**src/rtl/sseg_pkg.sv**
```systemverilog
`default_nettype none
// ============================================================================
//  Module      : sseg_pkg
//  Description : Shared constants for the seven-segment scan controller:
//                per-digit field layout of the frame word, the blank segment
//                pattern and a helper that sizes counters.
//  Revision    : 1.0 - initial release
// ============================================================================
package sseg_pkg;

  // Layout of one digit inside frame_data: {en, hex[3:0], dp}
  localparam int DIG_W   = 6;
  localparam int EN_BIT  = 5;
  localparam int HEX_MSB = 4;
  localparam int HEX_LSB = 1;
  localparam int DP_BIT  = 0;

  // Active-low segments: all ones turns every segment off
  localparam logic [6:0] SSEG_BLANK = 7'h7F;

  // Width of a counter that must hold 0..n-1 (at least one bit)
  function automatic int cnt_w(input int n);
    return (n > 1) ? $clog2(n) : 1;
  endfunction

endpackage
`default_nettype wire

```
**src/rtl/hex2sseg.sv**
```systemverilog
`default_nettype none
// ============================================================================
//  Module      : hex2sseg
//  Description : Hex nibble to seven-segment decoder, active-low, gfedcba.
//  Ports       : hex - nibble to display
//                seg - segment pattern, bit 6 = g ... bit 0 = a, 0 = lit
//  Revision    : 1.0 - initial release
// ============================================================================
module hex2sseg (
  input  logic [3:0] hex,
  output logic [6:0] seg
);

  always_comb begin
    seg = 7'h7F;
    case (hex)
      4'h0: seg = 7'h40;
      4'h1: seg = 7'h79;
      4'h2: seg = 7'h24;
      4'h3: seg = 7'h30;
      4'h4: seg = 7'h19;
      4'h5: seg = 7'h12;
      4'h6: seg = 7'h02;
      4'h7: seg = 7'h78;
      4'h8: seg = 7'h00;
      4'h9: seg = 7'h10;
      4'hA: seg = 7'h08;
      4'hB: seg = 7'h03;
      4'hC: seg = 7'h46;
      4'hD: seg = 7'h21;
      4'hE: seg = 7'h06;
      4'hF: seg = 7'h0E;
      default: seg = 7'h7F;
    endcase
  end

endmodule
`default_nettype wire

```
**src/rtl/sseg_scan_ctrl.sv**
```systemverilog
`default_nettype none
// ============================================================================
//  Module      : sseg_scan_ctrl
//  Description : Multiplexed common-anode seven-segment scan controller with
//                double-buffered frame, PWM brightness, per-digit blink,
//                leading-zero suppression and tear-free frame swap.
//  Ports       : clk, reset          - clock, synchronous active-high reset
//                frame_data/valid/ready - frame handshake into shadow buffer
//                brightness         - PWM duty, 0 = dark, all ones = full
//                blink_mask         - digits blanked during blink phase 1
//                lz_suppress        - enable leading-zero blanking
//                frame_start        - pulse while digit 0 dwell begins
//                AN, sseg, DP       - registered active-low pin drives
//  Revision    : 1.0 - initial release
// ============================================================================
module sseg_scan_ctrl
  import sseg_pkg::*;
#(
  parameter int NUM_DIGITS  = 8,
  parameter int CLOCK_HZ    = 100_000_000,
  parameter int SCAN_HZ     = 1000,
  parameter int BRIGHT_BITS = 4,
  parameter int BLINK_HZ    = 2
) (
  input  logic                        clk,
  input  logic                        reset,
  input  logic [DIG_W*NUM_DIGITS-1:0] frame_data,
  input  logic                        frame_valid,
  output logic                        frame_ready,
  input  logic [BRIGHT_BITS-1:0]      brightness,
  input  logic [NUM_DIGITS-1:0]       blink_mask,
  input  logic                        lz_suppress,
  output logic                        frame_start,
  output logic [NUM_DIGITS-1:0]       AN,
  output logic [6:0]                  sseg,
  output logic                        DP
);

  localparam int DWELL   = CLOCK_HZ / SCAN_HZ;
  localparam int HALF    = CLOCK_HZ / (2 * BLINK_HZ);
  localparam int DWELL_W = cnt_w(DWELL);
  localparam int HALF_W  = cnt_w(HALF);
  localparam int IDX_W   = cnt_w(NUM_DIGITS);

  localparam logic [DWELL_W-1:0]     DWELL_LAST = DWELL_W'(DWELL - 1);
  localparam logic [HALF_W-1:0]      HALF_LAST  = HALF_W'(HALF - 1);
  localparam logic [IDX_W-1:0]       IDX_LAST   = IDX_W'(NUM_DIGITS - 1);
  localparam logic [BRIGHT_BITS-1:0] PWM_LAST   = BRIGHT_BITS'((1 << BRIGHT_BITS) - 2);

  // run is low while reset is held and rises on the first cycle after
  // release; counters stay frozen until then so the scan always starts at
  // digit 0, dwell 0 on that cycle.
  logic                                run;
  logic [NUM_DIGITS-1:0][DIG_W-1:0]    shadow;
  logic [NUM_DIGITS-1:0][DIG_W-1:0]    active;
  logic                                shadow_full;
  logic [DWELL_W-1:0]                  dwell;
  logic [IDX_W-1:0]                    idx;
  logic [BRIGHT_BITS-1:0]              pwm;
  logic [HALF_W-1:0]                   blink_cnt;
  logic                                blink_phase;

  logic                                dwell_end;
  logic                                frame_end;
  logic                                capture;
  logic [DIG_W-1:0]                    cur;
  logic [6:0]                          seg_dec;
  logic [NUM_DIGITS-1:0]               lz_blank;
  logic                                leading;
  logic [NUM_DIGITS-1:0]               an_sel;
  logic                                lit;

  assign frame_ready = run & ~shadow_full;
  assign frame_start = run && (idx == '0) && (dwell == '0);
  assign dwell_end   = (dwell == DWELL_LAST);
  assign frame_end   = run && dwell_end && (idx == IDX_LAST);
  assign capture     = frame_valid && frame_ready;
  assign cur         = active[idx];

  always_ff @(posedge clk) begin
    if (reset) begin
      run         <= 1'b0;
      shadow      <= '0;
      active      <= '0;
      shadow_full <= 1'b0;
      dwell       <= '0;
      idx         <= '0;
      pwm         <= '0;
      blink_cnt   <= '0;
      blink_phase <= 1'b0;
    end else begin
      run <= 1'b1;
      // Capture requires an empty shadow and swap a full one, so the two
      // branches are mutually exclusive by construction.
      if (capture) begin
        shadow      <= frame_data;
        shadow_full <= 1'b1;
      end else if (frame_end && shadow_full) begin
        active      <= shadow;
        shadow_full <= 1'b0;
      end
      if (run) begin
        dwell <= dwell_end ? '0 : dwell + 1'b1;
        if (dwell_end) begin
          idx <= (idx == IDX_LAST) ? '0 : idx + 1'b1;
        end
        // Restarting the PWM during the guard cycle makes every digit see
        // the same on/off pattern from its first visible cycle.
        pwm <= ((dwell == '0) || (pwm == PWM_LAST)) ? '0 : pwm + 1'b1;
        if (blink_cnt == HALF_LAST) begin
          blink_cnt   <= '0;
          blink_phase <= ~blink_phase;
        end else begin
          blink_cnt <= blink_cnt + 1'b1;
        end
      end
    end
  end

  // Leading-zero run from the most significant digit down; disabled digits
  // are transparent to the run, digit 0 is never blanked.
  always_comb begin
    lz_blank = '0;
    leading  = lz_suppress;
    for (int k = NUM_DIGITS - 1; k >= 1; k--) begin
      if (active[k][EN_BIT]) begin
        if (leading && (active[k][HEX_MSB:HEX_LSB] == 4'd0) && !active[k][DP_BIT]) begin
          lz_blank[k] = 1'b1;
        end else begin
          leading = 1'b0;
        end
      end
    end
  end

  always_comb begin
    an_sel = '1;
    for (int k = 0; k < NUM_DIGITS; k++) begin
      if (idx == IDX_W'(k)) begin
        an_sel[k] = 1'b0;
      end
    end
  end

  hex2sseg u_dec (
    .hex (cur[HEX_MSB:HEX_LSB]),
    .seg (seg_dec)
  );

  // Dwell cycle 0 is the ghost guard: anodes stay off while the segment
  // lines settle onto the new digit.
  assign lit = run
            && (dwell != '0)
            && cur[EN_BIT]
            && !lz_blank[idx]
            && !(blink_mask[idx] && blink_phase)
            && (pwm < brightness);

  always_ff @(posedge clk) begin
    if (reset || !lit) begin
      AN   <= '1;
      sseg <= SSEG_BLANK;
      DP   <= 1'b1;
    end else begin
      AN   <= an_sel;
      sseg <= seg_dec;
      DP   <= ~cur[DP_BIT];
    end
  end

endmodule
`default_nettype wire

```
**config.mk**
```make
export PLATFORM = asap7
export DESIGN_NAME = sseg_scan_ctrl
export DESIGN_NICKNAME = d
export VERILOG_FILES = /design/src/rtl/sseg_pkg.sv /design/src/rtl/hex2sseg.sv /design/src/rtl/sseg_scan_ctrl.sv
export SDC_FILE = /design/constraint.sdc
export NUM_CORES = 1
export LEC_CHECK = 0
export BUFFER_PORTS_ARGS = -buffer_cell BUFx2_ASAP7_75t_R
export CAP_MARGIN = 5
export CORE_ASPECT_RATIO = 1.4
export CORE_UTILIZATION = 45
export CORNER = WC
export DETAILED_ROUTE_END_ITERATION = 16
export PLACE_DENSITY = 0.65
export SLEW_MARGIN = 20
export SYNTH_ARGS = -nofsm -noshare
export SYNTH_HDL_FRONTEND = slang
export SYNTH_SLANG_ARGS = --single-unit
```
**constraint.sdc**
```tcl
# times in ps, capacitances in fF
create_clock -name clk -period 1100 [get_ports clk]
set_input_delay 55 -clock clk [delete_from_list [all_inputs] [get_ports clk]]
set_output_delay 55 -clock clk [all_outputs]
set_load 2 [all_outputs]
```
### Yosys cells after proc, flatten, opt, wreduce, memory -nomap -nowiden

Memory sizes are Yosys's and may differ from the RTL's. A register that Yosys moved wholly into a read port is not among the register bits.
Index checks and enable logic that the tools add are counted.
Widths: inputs -> output; s select.

| word-level totals | value |
|---|---|
| memory bits (read-only) | 112 |
| input bits | 64 |
| memories | 1 |
| register bits | 157 |

| cells by class | value |
|---|---|
| reduce and logical (&&, ||, !) cells | 52 |
| order comparisons | 2 |
| eq/ne operators | 10 |
| add/sub/neg operators | 4 |
| bitwise operators | 5 |
| muxes and demuxes | 47 |

Memories:

| name | depth | bits a word | rd ports | clocked after memory_dff | write ports | line | RTL |
|---|---|---|---|---|---|---|---|
| (name not given) | 16 | 7 | 1 | 1 | 0 | hex2sseg.sv:16 | `case (hex)` |

Operator list:

| cell | count |
|---|---|
| $mux 1 | 39 |
| $logic_not 4->1 | 7 |
| $logic_and 1x1->1 | 26 |
| $add 25x1->25 const B | 1 |
| $eq 25x25->1 const B | 1 |
| $mux 25 | 1 |
| $bmux 6 s3 | 1 |
| $add 17x1->17 const B | 1 |
| $eq 17x17->1 const B | 1 |
| $logic_not 17->1 | 1 |
| $mux 17 | 1 |
| $reduce_bool 17->1 | 1 |
| $eq 3x3->1 const B | 4 |
| $logic_not 1->1 | 10 |
| $bmux 1 s3 | 2 |
| $eq 3x2->1 const B | 2 |
| $mux 6 | 1 |
| $reduce_and 2->1 | 3 |
| $add 4x1->4 const B | 1 |
| $eq 4x4->1 const B | 1 |
| $lt 3x4->1 const B | 1 |
| $lt 4x4->1 | 1 |
| $mux 4 | 1 |
| $not 1->1 | 4 |
| 7 further kinds | 8 |

### Logic depth before layout (Yosys ltp)

Gate-level depths: netlist of the first run.

| logic depth | value |
|---|---|
| depth after elaboration | 37 |
| depth in mapped cells | 10 |

### Hierarchy

Synthesis of the first run repeated with hierarchy kept, for this count alone.

| unflattened totals | value |
|---|---|
| cells, all modules | 891 |
| area total of the unflattened synthesis | 115.474 sq um |

Modules (own cells, without submodules):

| module | instances | cells each | seq. area each (sq um) | area an instance (sq um) |
|---|---|---|---|---|
| sseg_scan_ctrl | 1 | 860 | 47.822 | 112.470 |
| hex2sseg | 1 | 31 | 0.000 | 3.003 |

### Worst setup path after synthesis of the first run

Ideal clock, no wire load.

| timing path | value |
|---|---|
| path kind | reg-to-reg |
| start | register blink_cnt[0] |
| end | register blink_cnt[24] |
| period minus slack after synthesis | 652.1 ps |
| buffers on the path | 0 |
| cell stages (with the launch flop) | 8 |
| slack | 447.9 ps |
| data arrival time | 623.9 ps |
| cell sequence | DFFHQNx1 -> OR5x1 -> OR5x1 -> OR5x1 -> OR5x1 -> OR4x1 -> XOR2x2 -> AND2x2 |

| on the way | value |
|---|---|
| longest elaborated chain between the ends | 2 |
| elaborated cells on any way between the ends | 3 |
| classes of those cells | 1 x add/sub; 1 x eq/ne; 1 x mux |

Ends and longest elaborated chain:

| item | line | RTL |
|---|---|---|
| from (decl) | sseg_scan_ctrl.sv:60 | `logic [HALF_W-1:0] blink_cnt;` |
| from (signal assigned) | sseg_scan_ctrl.sv:114 | `blink_cnt <= blink_cnt + 1'b1;` |
| $add 25x1->25 or $eq 25x25->1 (tied branches) | sseg_scan_ctrl.sv:114, sseg_scan_ctrl.sv:110 |  |
| $mux 25 (*) | sseg_scan_ctrl.sv:110 | `if (blink_cnt == HALF_LAST) begin` |

Every way passes the cells marked *; elsewhere a longest branch is shown, timed or not.
A chain may end at the register's enable or synchronous reset.

### Worst setup path in the final report of the first run

| timing path | value |
|---|---|
| start | register run |
| end | register active[30] (netlist name) |

| on the way | value |
|---|---|
| longest elaborated chain between the ends | 4 |
| elaborated cells on any way between the ends | 7 |
| classes of those cells | 2 x bitwise; 5 x reduce/logical |

Ends and longest elaborated chain:

| item | line | RTL |
|---|---|---|
| from (decl) | sseg_scan_ctrl.sv:53 | `logic run;` |
| from (signal assigned) | sseg_scan_ctrl.sv:82 | `run <= 1'b0;` |
| from (signal assigned) | sseg_scan_ctrl.sv:92 | `run <= 1'b1;` |
| $and 1x1->1 or $logic_and 1x1->1 (tied branches) | sseg_scan_ctrl.sv:73, sseg_scan_ctrl.sv:76 |  |
| $logic_and 1x1->1 (on tied branches) | sseg_scan_ctrl.sv:77, sseg_scan_ctrl.sv:76 |  |
| $not 1->1 (no source line) or $logic_and 1x1->1 (tied branches) | n/a |  |
| $reduce_and 2->1 (no source line) (*) | n/a |  |
| to (signal assigned) | sseg_scan_ctrl.sv:99 | `active <= shadow;` |
| to (decl) | sseg_scan_ctrl.sv:55 | `logic [NUM_DIGITS-1:0][DIG_W-1:0] active;` |

Marks and branches as above.

==> results of run 1 <==
power by group through the flow:
stage | registers (uW) | logic [uW] | clock network (uW)
finish | 146 | 24.0 | 133
floorplan | 151 | 18.4 | 0
global placement | 151 | 19.4 | 0
detailed placement | 151 | 19.4 | 0
CTS | 146 | 22.5 | 135
global route | 146 | 25.4 | 139
timing repair:
action / 4_1_cts / 5_1_grt
gates resized for setup: 0 / 0
hold buffers: 64 / 34
hold endpoints to repair: 52 / 34
endpoints found under the setup margin: 0 / 0
state kept, by name, indices dropped and copies added (netlist names):
name / count
blink_cnt: 25
blink_phase: 1
AN: 8
active: 48
dwell: 17
pwm: 4
shadow_full: 1
idx: 3
DP: 1
run: 1
shadow: 48
sseg: 7
final timing paths:
check	slack [ps]	from	end
max	313	run	active[30]
min	7	frame_data[1]	shadow[1]
max reg2reg	313	run	active[30]
min reg2reg	98	blink_cnt[14]	blink_cnt[14]
routing by layer:
layer	up-vias	global-route usage, %	part of all wire, %	routed length, microns
M7	-	0	0	0
M6	0	0	0	0
M5	0	2.56	3.2	64
M4	59	1.85	4.9	99
M3	230	15.6	52	1050
M2	4042	16.8	40	818
M1	3131	-	-	-
synth_stat cells:
library cell,count
AND5x1,6
OAI21x1,14
AND3x1,45
NAND2x1,113
DFFHQNx1,164
AOI221x1,3
OA21x2,10
AO22x1,2
MAJx2,3
BUFx2,151
NOR2x1,17
OA211x2,113
AOI211x1,1
OR5x1,9
AND2x2,38
AO21x1,42
AO33x2,2
OA22x2,1
OR3x1,30
INVx1,80
OR2x2,14
AO221x1,5
XOR2x2,12
AND4x1,11
XNOR2x2,6
AOI21x1,4
OR4x1,15
area by class of cell:
class	instances	share of cell area (%)
Inverter	80	2.77
Timing Repair Buffer	187	10.8
Clock buffer	26	4.30
Sequential cell	164	37.6
Tap cell	138	3.16
Multi-Input combinational cell	516	41.2
Clock inverter	3	0.229
cells by family after synthesis:
logic type | synth area share, %
simple gates | 23.4
buf+inv | 12.6
compound gates | 19.3
flops | 41.7
xor+xnor | 2.52
fa+ha+maj | 0.343
stage by stage:
step | hold WS (ps) | power [uW] | worst slack [ps] | area, sq um
2_1_floorplan | 87.5 | 169 | 448 | 115
3_3_place_gp | 97.2 | 170 | 315 | 114
3_5_place_dp | 97.3 | 170 | 311 | 114
4_1_cts | 0.0278 | 304 | 305 | 125
5_1_grt | 0.601 | 311 | 279 | 127
6_report | 7.45 | 303 | 313 | 127
critical path, cell delays in order (launching register included):
cell and delay (ps):
DFFHQNx1 143, OR5x1 102, OR2x2 55, OR4x1 83, OR3x1 63, OR2x2 107
BUFx2 120, NAND2x1 34, OA211x2 44
==> out/metrics.cfg, run 1 <==
[run_status]
status=finished clean

[power_and_ir_drop]
switching_share_pct=20.4
p_int_uw=240
combPwrFrac_pct=7.9
p_leak_uw=1.67
ir_worst_vdd_uv=927
power_frac_clock_pct=43.8
p_per_area_mw_per_mm2=2390
switchingPower_uw=61.9
power_frac_seq_pct=48.2

[synthesis]
synth_fp_nets=975
yosysUniqueCellTypes=27
syn_area_sq_um=115
synth_cells=911
yosysSeqAreaShare_pct=41.7
synth_top_cell_area_share_pct=41.7
yosysWarnings=1
synth.area.top_cells=DFFHQNx1 (42%), OA211x2 (11%), BUFx2 (9.6%), NAND2x1 (8.6%), AND3x1 (3.4%)
avgSynthCellArea_sq_um=0.126
ys_seq_elements=164
synth_top_area_cell=DFFHQNx1

[critical_path]
arrival_ps=888
end_kind=flop
cp.required_ps=1201
crit_path_start_kind=flop
crit_type=flop to flop
worst_r2r_path_depth=8
critical_path.max_fanout=35

[clock_network]
cts_root_buf=BUFx4
htreeDepth=4
cts.path.max_buffers=2
cts_tree=done
cts_sinks=164
post-cts-setup-buffer-count=0
numCtsBuffers=17
clock_latency_ps=125
clk_pin_slew_ps=23

[timing]
fin_crit_ps=787
skew_ps=8.67
setup_violations=0
setup_tns_ps=0
slew_viol_final=0
clock.fmax_mhz=1270
rsz0062_at_grt=no
post-route-period-util_pct=71.6
finalHoldViolations=0
tightest_slew_ps=234
slew_headroom_pct=26.9

[finish]
fill_cells=1295
n_antenna_cell=0
layout.nets=1030
area_delta_synth_final_pct=10.9
layout_common_cells=BUFx2 (187), DFFHQNx1 (163), NAND2x1 (113), OA211x2 (113), INVx1 (79)
seqCellArea_sq_um=47.8
drive_gt1_share_pct=42.7
final_common_cell=BUFx2
multiInputGateArea_sq_um=52.4
fin_cells=1114
utilization_pct=50.8

[placed_design]
port_buffers=81
place_inst=987
place_hpwl_microns=1390
gp_congestion=0.569

[detailed_routing]
post_drt_via_cell_ratio=6.70
post-route-drc-count=0
avgRoutedWirePerCell_microns=1.82
dr.pass1.iters=4
via_count=7462
wl_microns=2030
ant_nets=0
first_iter_violations=188

[worst_hold_path]
min_path_type=primary input to flop
hold_path_depth=3

[job]
drv_cap=0

[floorplan]
die_w_microns=15.5
row_count=69
ioPinCount=82
start_util_pct=45.8
die_y_microns=20.9
die-area_sq_um=324
core_sq_um=250

[grt]
globalRouteOverflowTotal=0
grt_max_degree=78
track_usage_pct=7.58
grt_pass1_wl_microns=3200
grt_pass1_vias=6699

Note: power is estimated with default switching activity, not from simulation.
==> run 2: changes to the inputs <==
==> constraint.sdc (replaced) <==
# times in ps, capacitances in fF
create_clock -name clk -period 750 [get_ports clk]
set_input_delay 37.5 -clock clk [delete_from_list [all_inputs] [get_ports clk]]
set_output_delay 37.5 -clock clk [all_outputs]
set_load 2 [all_outputs]
==> out/metrics.cfg, run 2 (same netlist as run 1, synthesis figures left out) <==
[clock_network]
numCtsBuffers=17
htreeDepth=4
cts_sinks=164
cts.path.max_buffers=2
cts_root_buf=BUFx4
cts_resized=0
cts_tree=done
clk_pin_slew_ps=26
clock_latency_ps=126

[run_status]
status=finished clean

[placed_design]
place_hpwl_microns=1410
port_buffers=81
dpl_worst_slack_ps=87.0
gp_congestion=0.561

[timing]
rsz0062_at_grt=no
post-route-period-util_pct=88.6
fin_crit_ps=665
slew_headroom_pct=35.9
clock.fmax_mhz=1500
setup_tns_ps=0
slew_viol_final=0
setup_violations=0
skew_ps=8.53
finalHoldViolations=0
tightest_slew_ps=205
setup_slack_ps=85.5

[job]
drv_cap=0

[floorplan]
start_util_pct=45.8
die_y_microns=20.9
core_sq_um=250
row_count=69
die_w_microns=15.5
die-area_sq_um=324
ioPinCount=82

[finish]
seqCellArea_sq_um=47.8
fill_cells=1288
multiInputGateArea_sq_um=52.4
layout.nets=1038
n_antenna_cell=0
area_delta_synth_final_pct=12.1
final_common_cell=BUFx2
largest_registers=active: 48 flops, shadow: 48 flops, blink_cnt: 25 flops
layout_common_cells=BUFx2 (189), DFFHQNx1 (163), NAND2x1 (113), OA211x2 (113), INVx1 (79)
drive_gt1_share_pct=43.3

[critical_path]
arrival_ps=768
slowest_delay_ps=105
cp_common_cell=OR5x1
slowest_stage=DFFHQNx1
critical_path.max_fanout=6
cp.required_ps=854
crit_type=flop to flop
crit_chain=OR5x1 > OR5x1 > OR5x1 > OR5x1 > OR4x1 > XOR2x2 > AND2x2
crit_path_start_kind=flop
end_kind=flop
cp-startpoint=run
reg2reg_from=run

[detailed_routing]
wl_microns=2030
ant_nets=0
first_iter_violations=135
via_count=7482
post-route-drc-count=0
post_drt_via_cell_ratio=6.66
avgRoutedWirePerCell_microns=1.80
dr.pass1.iters=4

[power_and_ir_drop]
ir_worst_vdd_uv=1590
p_per_area_mw_per_mm2=3560
p_leak_uw=1.70

[grt]
globalRouteOverflowTotal=0
grt_pass1_wl_microns=3260
grt_pass1_vias=6920
track_usage_pct=7.72
grt_max_degree=84

[worst_hold_path]
worstHoldStart=frame_data[18]
min_path_type=primary input to flop

==> run 2: cell types whose count changed in the layout (fill, tap and decap cells not counted) <==
cell / previous run / this run
BUFx6f: 0 / 3
INVx5: 1 / 3
BUFx10: 18 / 17
BUFx3: 1 / 2
BUFx4f: 2 / 4
BUFx2: 187 / 189
BUFx24: 3 / 4
==> run 2: stage by stage <==
stage,cells,area (sq um),utilization (%),total power (uW),hold WS [ps]
2_1_floorplan,911,115,-,247,70.0
3_3_place_gp,994,115,45.9,249,90.9
3_5_place_dp,994,115,45.9,249,88.8
4_1_cts,1123,128,51.3,460,0.993
5_1_grt,1124,129,51.3,468,1.10
6_report,1124,129,51.3,457,12.0
==> run 2: timing repair <==
action	in CTS	in global routing
setup buffers	0	0
hold buffers	98	1
endpoints found under the hold margin	54	1
==> run 2: layout make-up <==
type,instances,share of cell area [%]
Inverter,80,2.75
Multi-Input combinational cell,516,40.7
Sequential cell,164,37.2
Clock buffer,26,4.50
Tap cell,138,3.13
Timing Repair Buffer,195,11.3
Clock inverter,5,0.386
==> run 2: worst paths after layout <==
check        cells after the start             to  slack (ps)
max                              7  blink_cnt[24]          85
min                              4     shadow[18]          12
max reg2reg                      7  blink_cnt[24]          85
min reg2reg                      2  blink_cnt[14]          98
==> run 2: critical path, delay by kind of cell, from the launching register on <==
kind / cells / cell delay [ps]
xor+xnor: 1 / 54
flops: 1 / 105
simple gates: 6 / 483
==> run 2: layer usage <==
layer	wire (microns)	vias to the layer above	global-route usage [%]
M6	0	0	0
M7	0	-	0
M3	1040	253	16.1
M1	-	3149	-
M2	825	4025	16.8
M4	106	55	2.20
M5	52	0	2.32
==> run 2: report_power, final <==
group / internal [uW] / switching (uW)
clock: 130 / 77.7
sequential: 211 / 3.16
combinational: 19.9 / 13.9
==> run 3: changes to the inputs <==
--- a/config.mk
+++ b/config.mk
@@ -8,10 +8,11 @@
 export BUFFER_PORTS_ARGS = -buffer_cell BUFx2_ASAP7_75t_R
 export CAP_MARGIN = 5
 export CORE_ASPECT_RATIO = 1.4
-export CORE_UTILIZATION = 45
+export CORE_UTILIZATION = 50
 export CORNER = WC
+export CTS_CLUSTER_SIZE = 12
 export DETAILED_ROUTE_END_ITERATION = 16
-export PLACE_DENSITY = 0.65
+export PLACE_DENSITY = 0.78
 export SLEW_MARGIN = 20
 export SYNTH_ARGS = -nofsm -noshare
 export SYNTH_HDL_FRONTEND = slang
==> out/metrics.cfg, run 3 (same netlist as run 1, synthesis figures left out) <==
[critical_path]
arrival_ps=772
crit_path_start_kind=flop
cp.required_ps=854
critical_path.max_fanout=6
r2r_slack_ps=82
crit_type=flop to flop
end_kind=flop

[floorplan]
row_count=66
core_sq_um=227
start_util_pct=50.5
die_w_microns=14.8
die_y_microns=19.9
ioPinCount=82
die-area_sq_um=295

[timing]
finalHoldViolations=0
slew_headroom_pct=36.6
tightest_slew_ps=203
skew_ps=8.09
rsz0062_at_grt=no
setup_violations=0
fin_crit_ps=668
slew_viol_final=0
setup_tns_ps=0
post-route-period-util_pct=89.1
clock.fmax_mhz=1500

[placed_design]
gp_congestion=0.589
place_hpwl_microns=1360
placed_area_sq_um=115
port_buffers=81

[clock_network]
cts_tree=done
numCtsBuffers=17
cts_root_buf=BUFx4
htreeDepth=4
post-cts-setup-buffer-count=0
clock_latency_ps=125
clk_pin_slew_ps=25
cts_sinks=164
cts.path.max_buffers=2

[finish]
drive_gt1_share_pct=43.3
largest_registers=active: 48 flops, shadow: 48 flops, blink_cnt: 25 flops
design_area_sq_um=127
layout_common_cells=BUFx2 (191), DFFHQNx1 (163), NAND2x1 (113), OA211x2 (113), INVx1 (79)
layout.nets=1037
area_delta_synth_final_pct=10.9
final_common_cell=BUFx2
n_antenna_cell=0

[detailed_routing]
post_drt_via_cell_ratio=6.92
wl_microns=2020
first_iter_violations=236
avgRoutedWirePerCell_microns=1.80
ant_nets=0
via_count=7742
post-route-drc-count=0
dr.pass1.iters=4

[run_status]
status=finished clean

[power_and_ir_drop]
total_power_uw=423
p_per_area_mw_per_mm2=3320
p_leak_uw=1.67
ir_worst_vdd_uv=1390

[grt]
grt_pass1_wl_microns=3250
grt_pass1_vias=7248
grt_max_degree=97
globalRouteOverflowTotal=0
track_usage_pct=8.52

[job]
drv_cap=0

[worst_hold_path]
min_path_type=primary input to flop

## run 3: changes by cell type in the layout (fill, tap and decap cells not counted), moves of 2 or more
cell / delta
BUFx24: -4
INVx5: +2
BUFx6f: -2
BUFx2: +2
## run 3: final timing paths
check | start | to | depth (start not counted)
min | frame_data[23] | shadow[23] | 4
min reg2reg | blink_cnt[3] | blink_cnt[3] | 2
max | run | blink_cnt[24] | 7
max reg2reg | run | blink_cnt[24] | 7
## run 3: timing repair
| item | in CTS | in global routing |
|---|---|---|
| hold buffers | 99 | 0 |
| gates resized for setup | 0 | 0 |
| endpoints found under the hold margin | 55 | 0 |
## run 3: report_power, final
| part | switching (uW) | internal, uW |
|---|---|---|
| sequential | 3.11 | 211 |
| combinational | 14.1 | 20.0 |
| clock | 78.3 | 94.8 |
## run 3: routing by layer
metal	GRT usage [%]	routed length, microns	up-vias	part of all wire [%]
M3	17.5	1030	381	51
M4	2.93	161	75	8.0
M1	-	-	3148	-
M5	3.27	90	0	4.5
M7	0	0	-	0
M6	0	0	0	0
M2	17.8	733	4138	36
## run 3: through the flow
stage | util (%) | hold WS, ps | worst slack [ps] | instances
detailed placement | 50.5 | 87.9 | 85.4 | 987
floorplan | - | 70.0 | 97.9 | 911
finish | 56.0 | 13.1 | 81.8 | 1118
CTS | 56.0 | 7.11 | 85.6 | 1118
global placement | 50.5 | 87.3 | 91.0 | 987
global route | 56.0 | 3.66 | 68.0 | 1118
## run 3: worst max-delay path, cell delays in order (launching register included)
cell and delay [ps]:
DFFHQNx1 105, OR5x1 97, OR5x1 105, OR5x1 84, OR5x1 99, OR4x1 75
XOR2x2 55, AND2x2 28
## run 3: cell type report
cell class	instances	area, sq um
fill	1122	99.9
multi-input combinational	516	52.4
sequential	164	47.8
timing repair buffer	194	14.3
clock buffer	24	4.27
tap	132	3.85
inverter	80	3.53
clock inverter	8	0.977
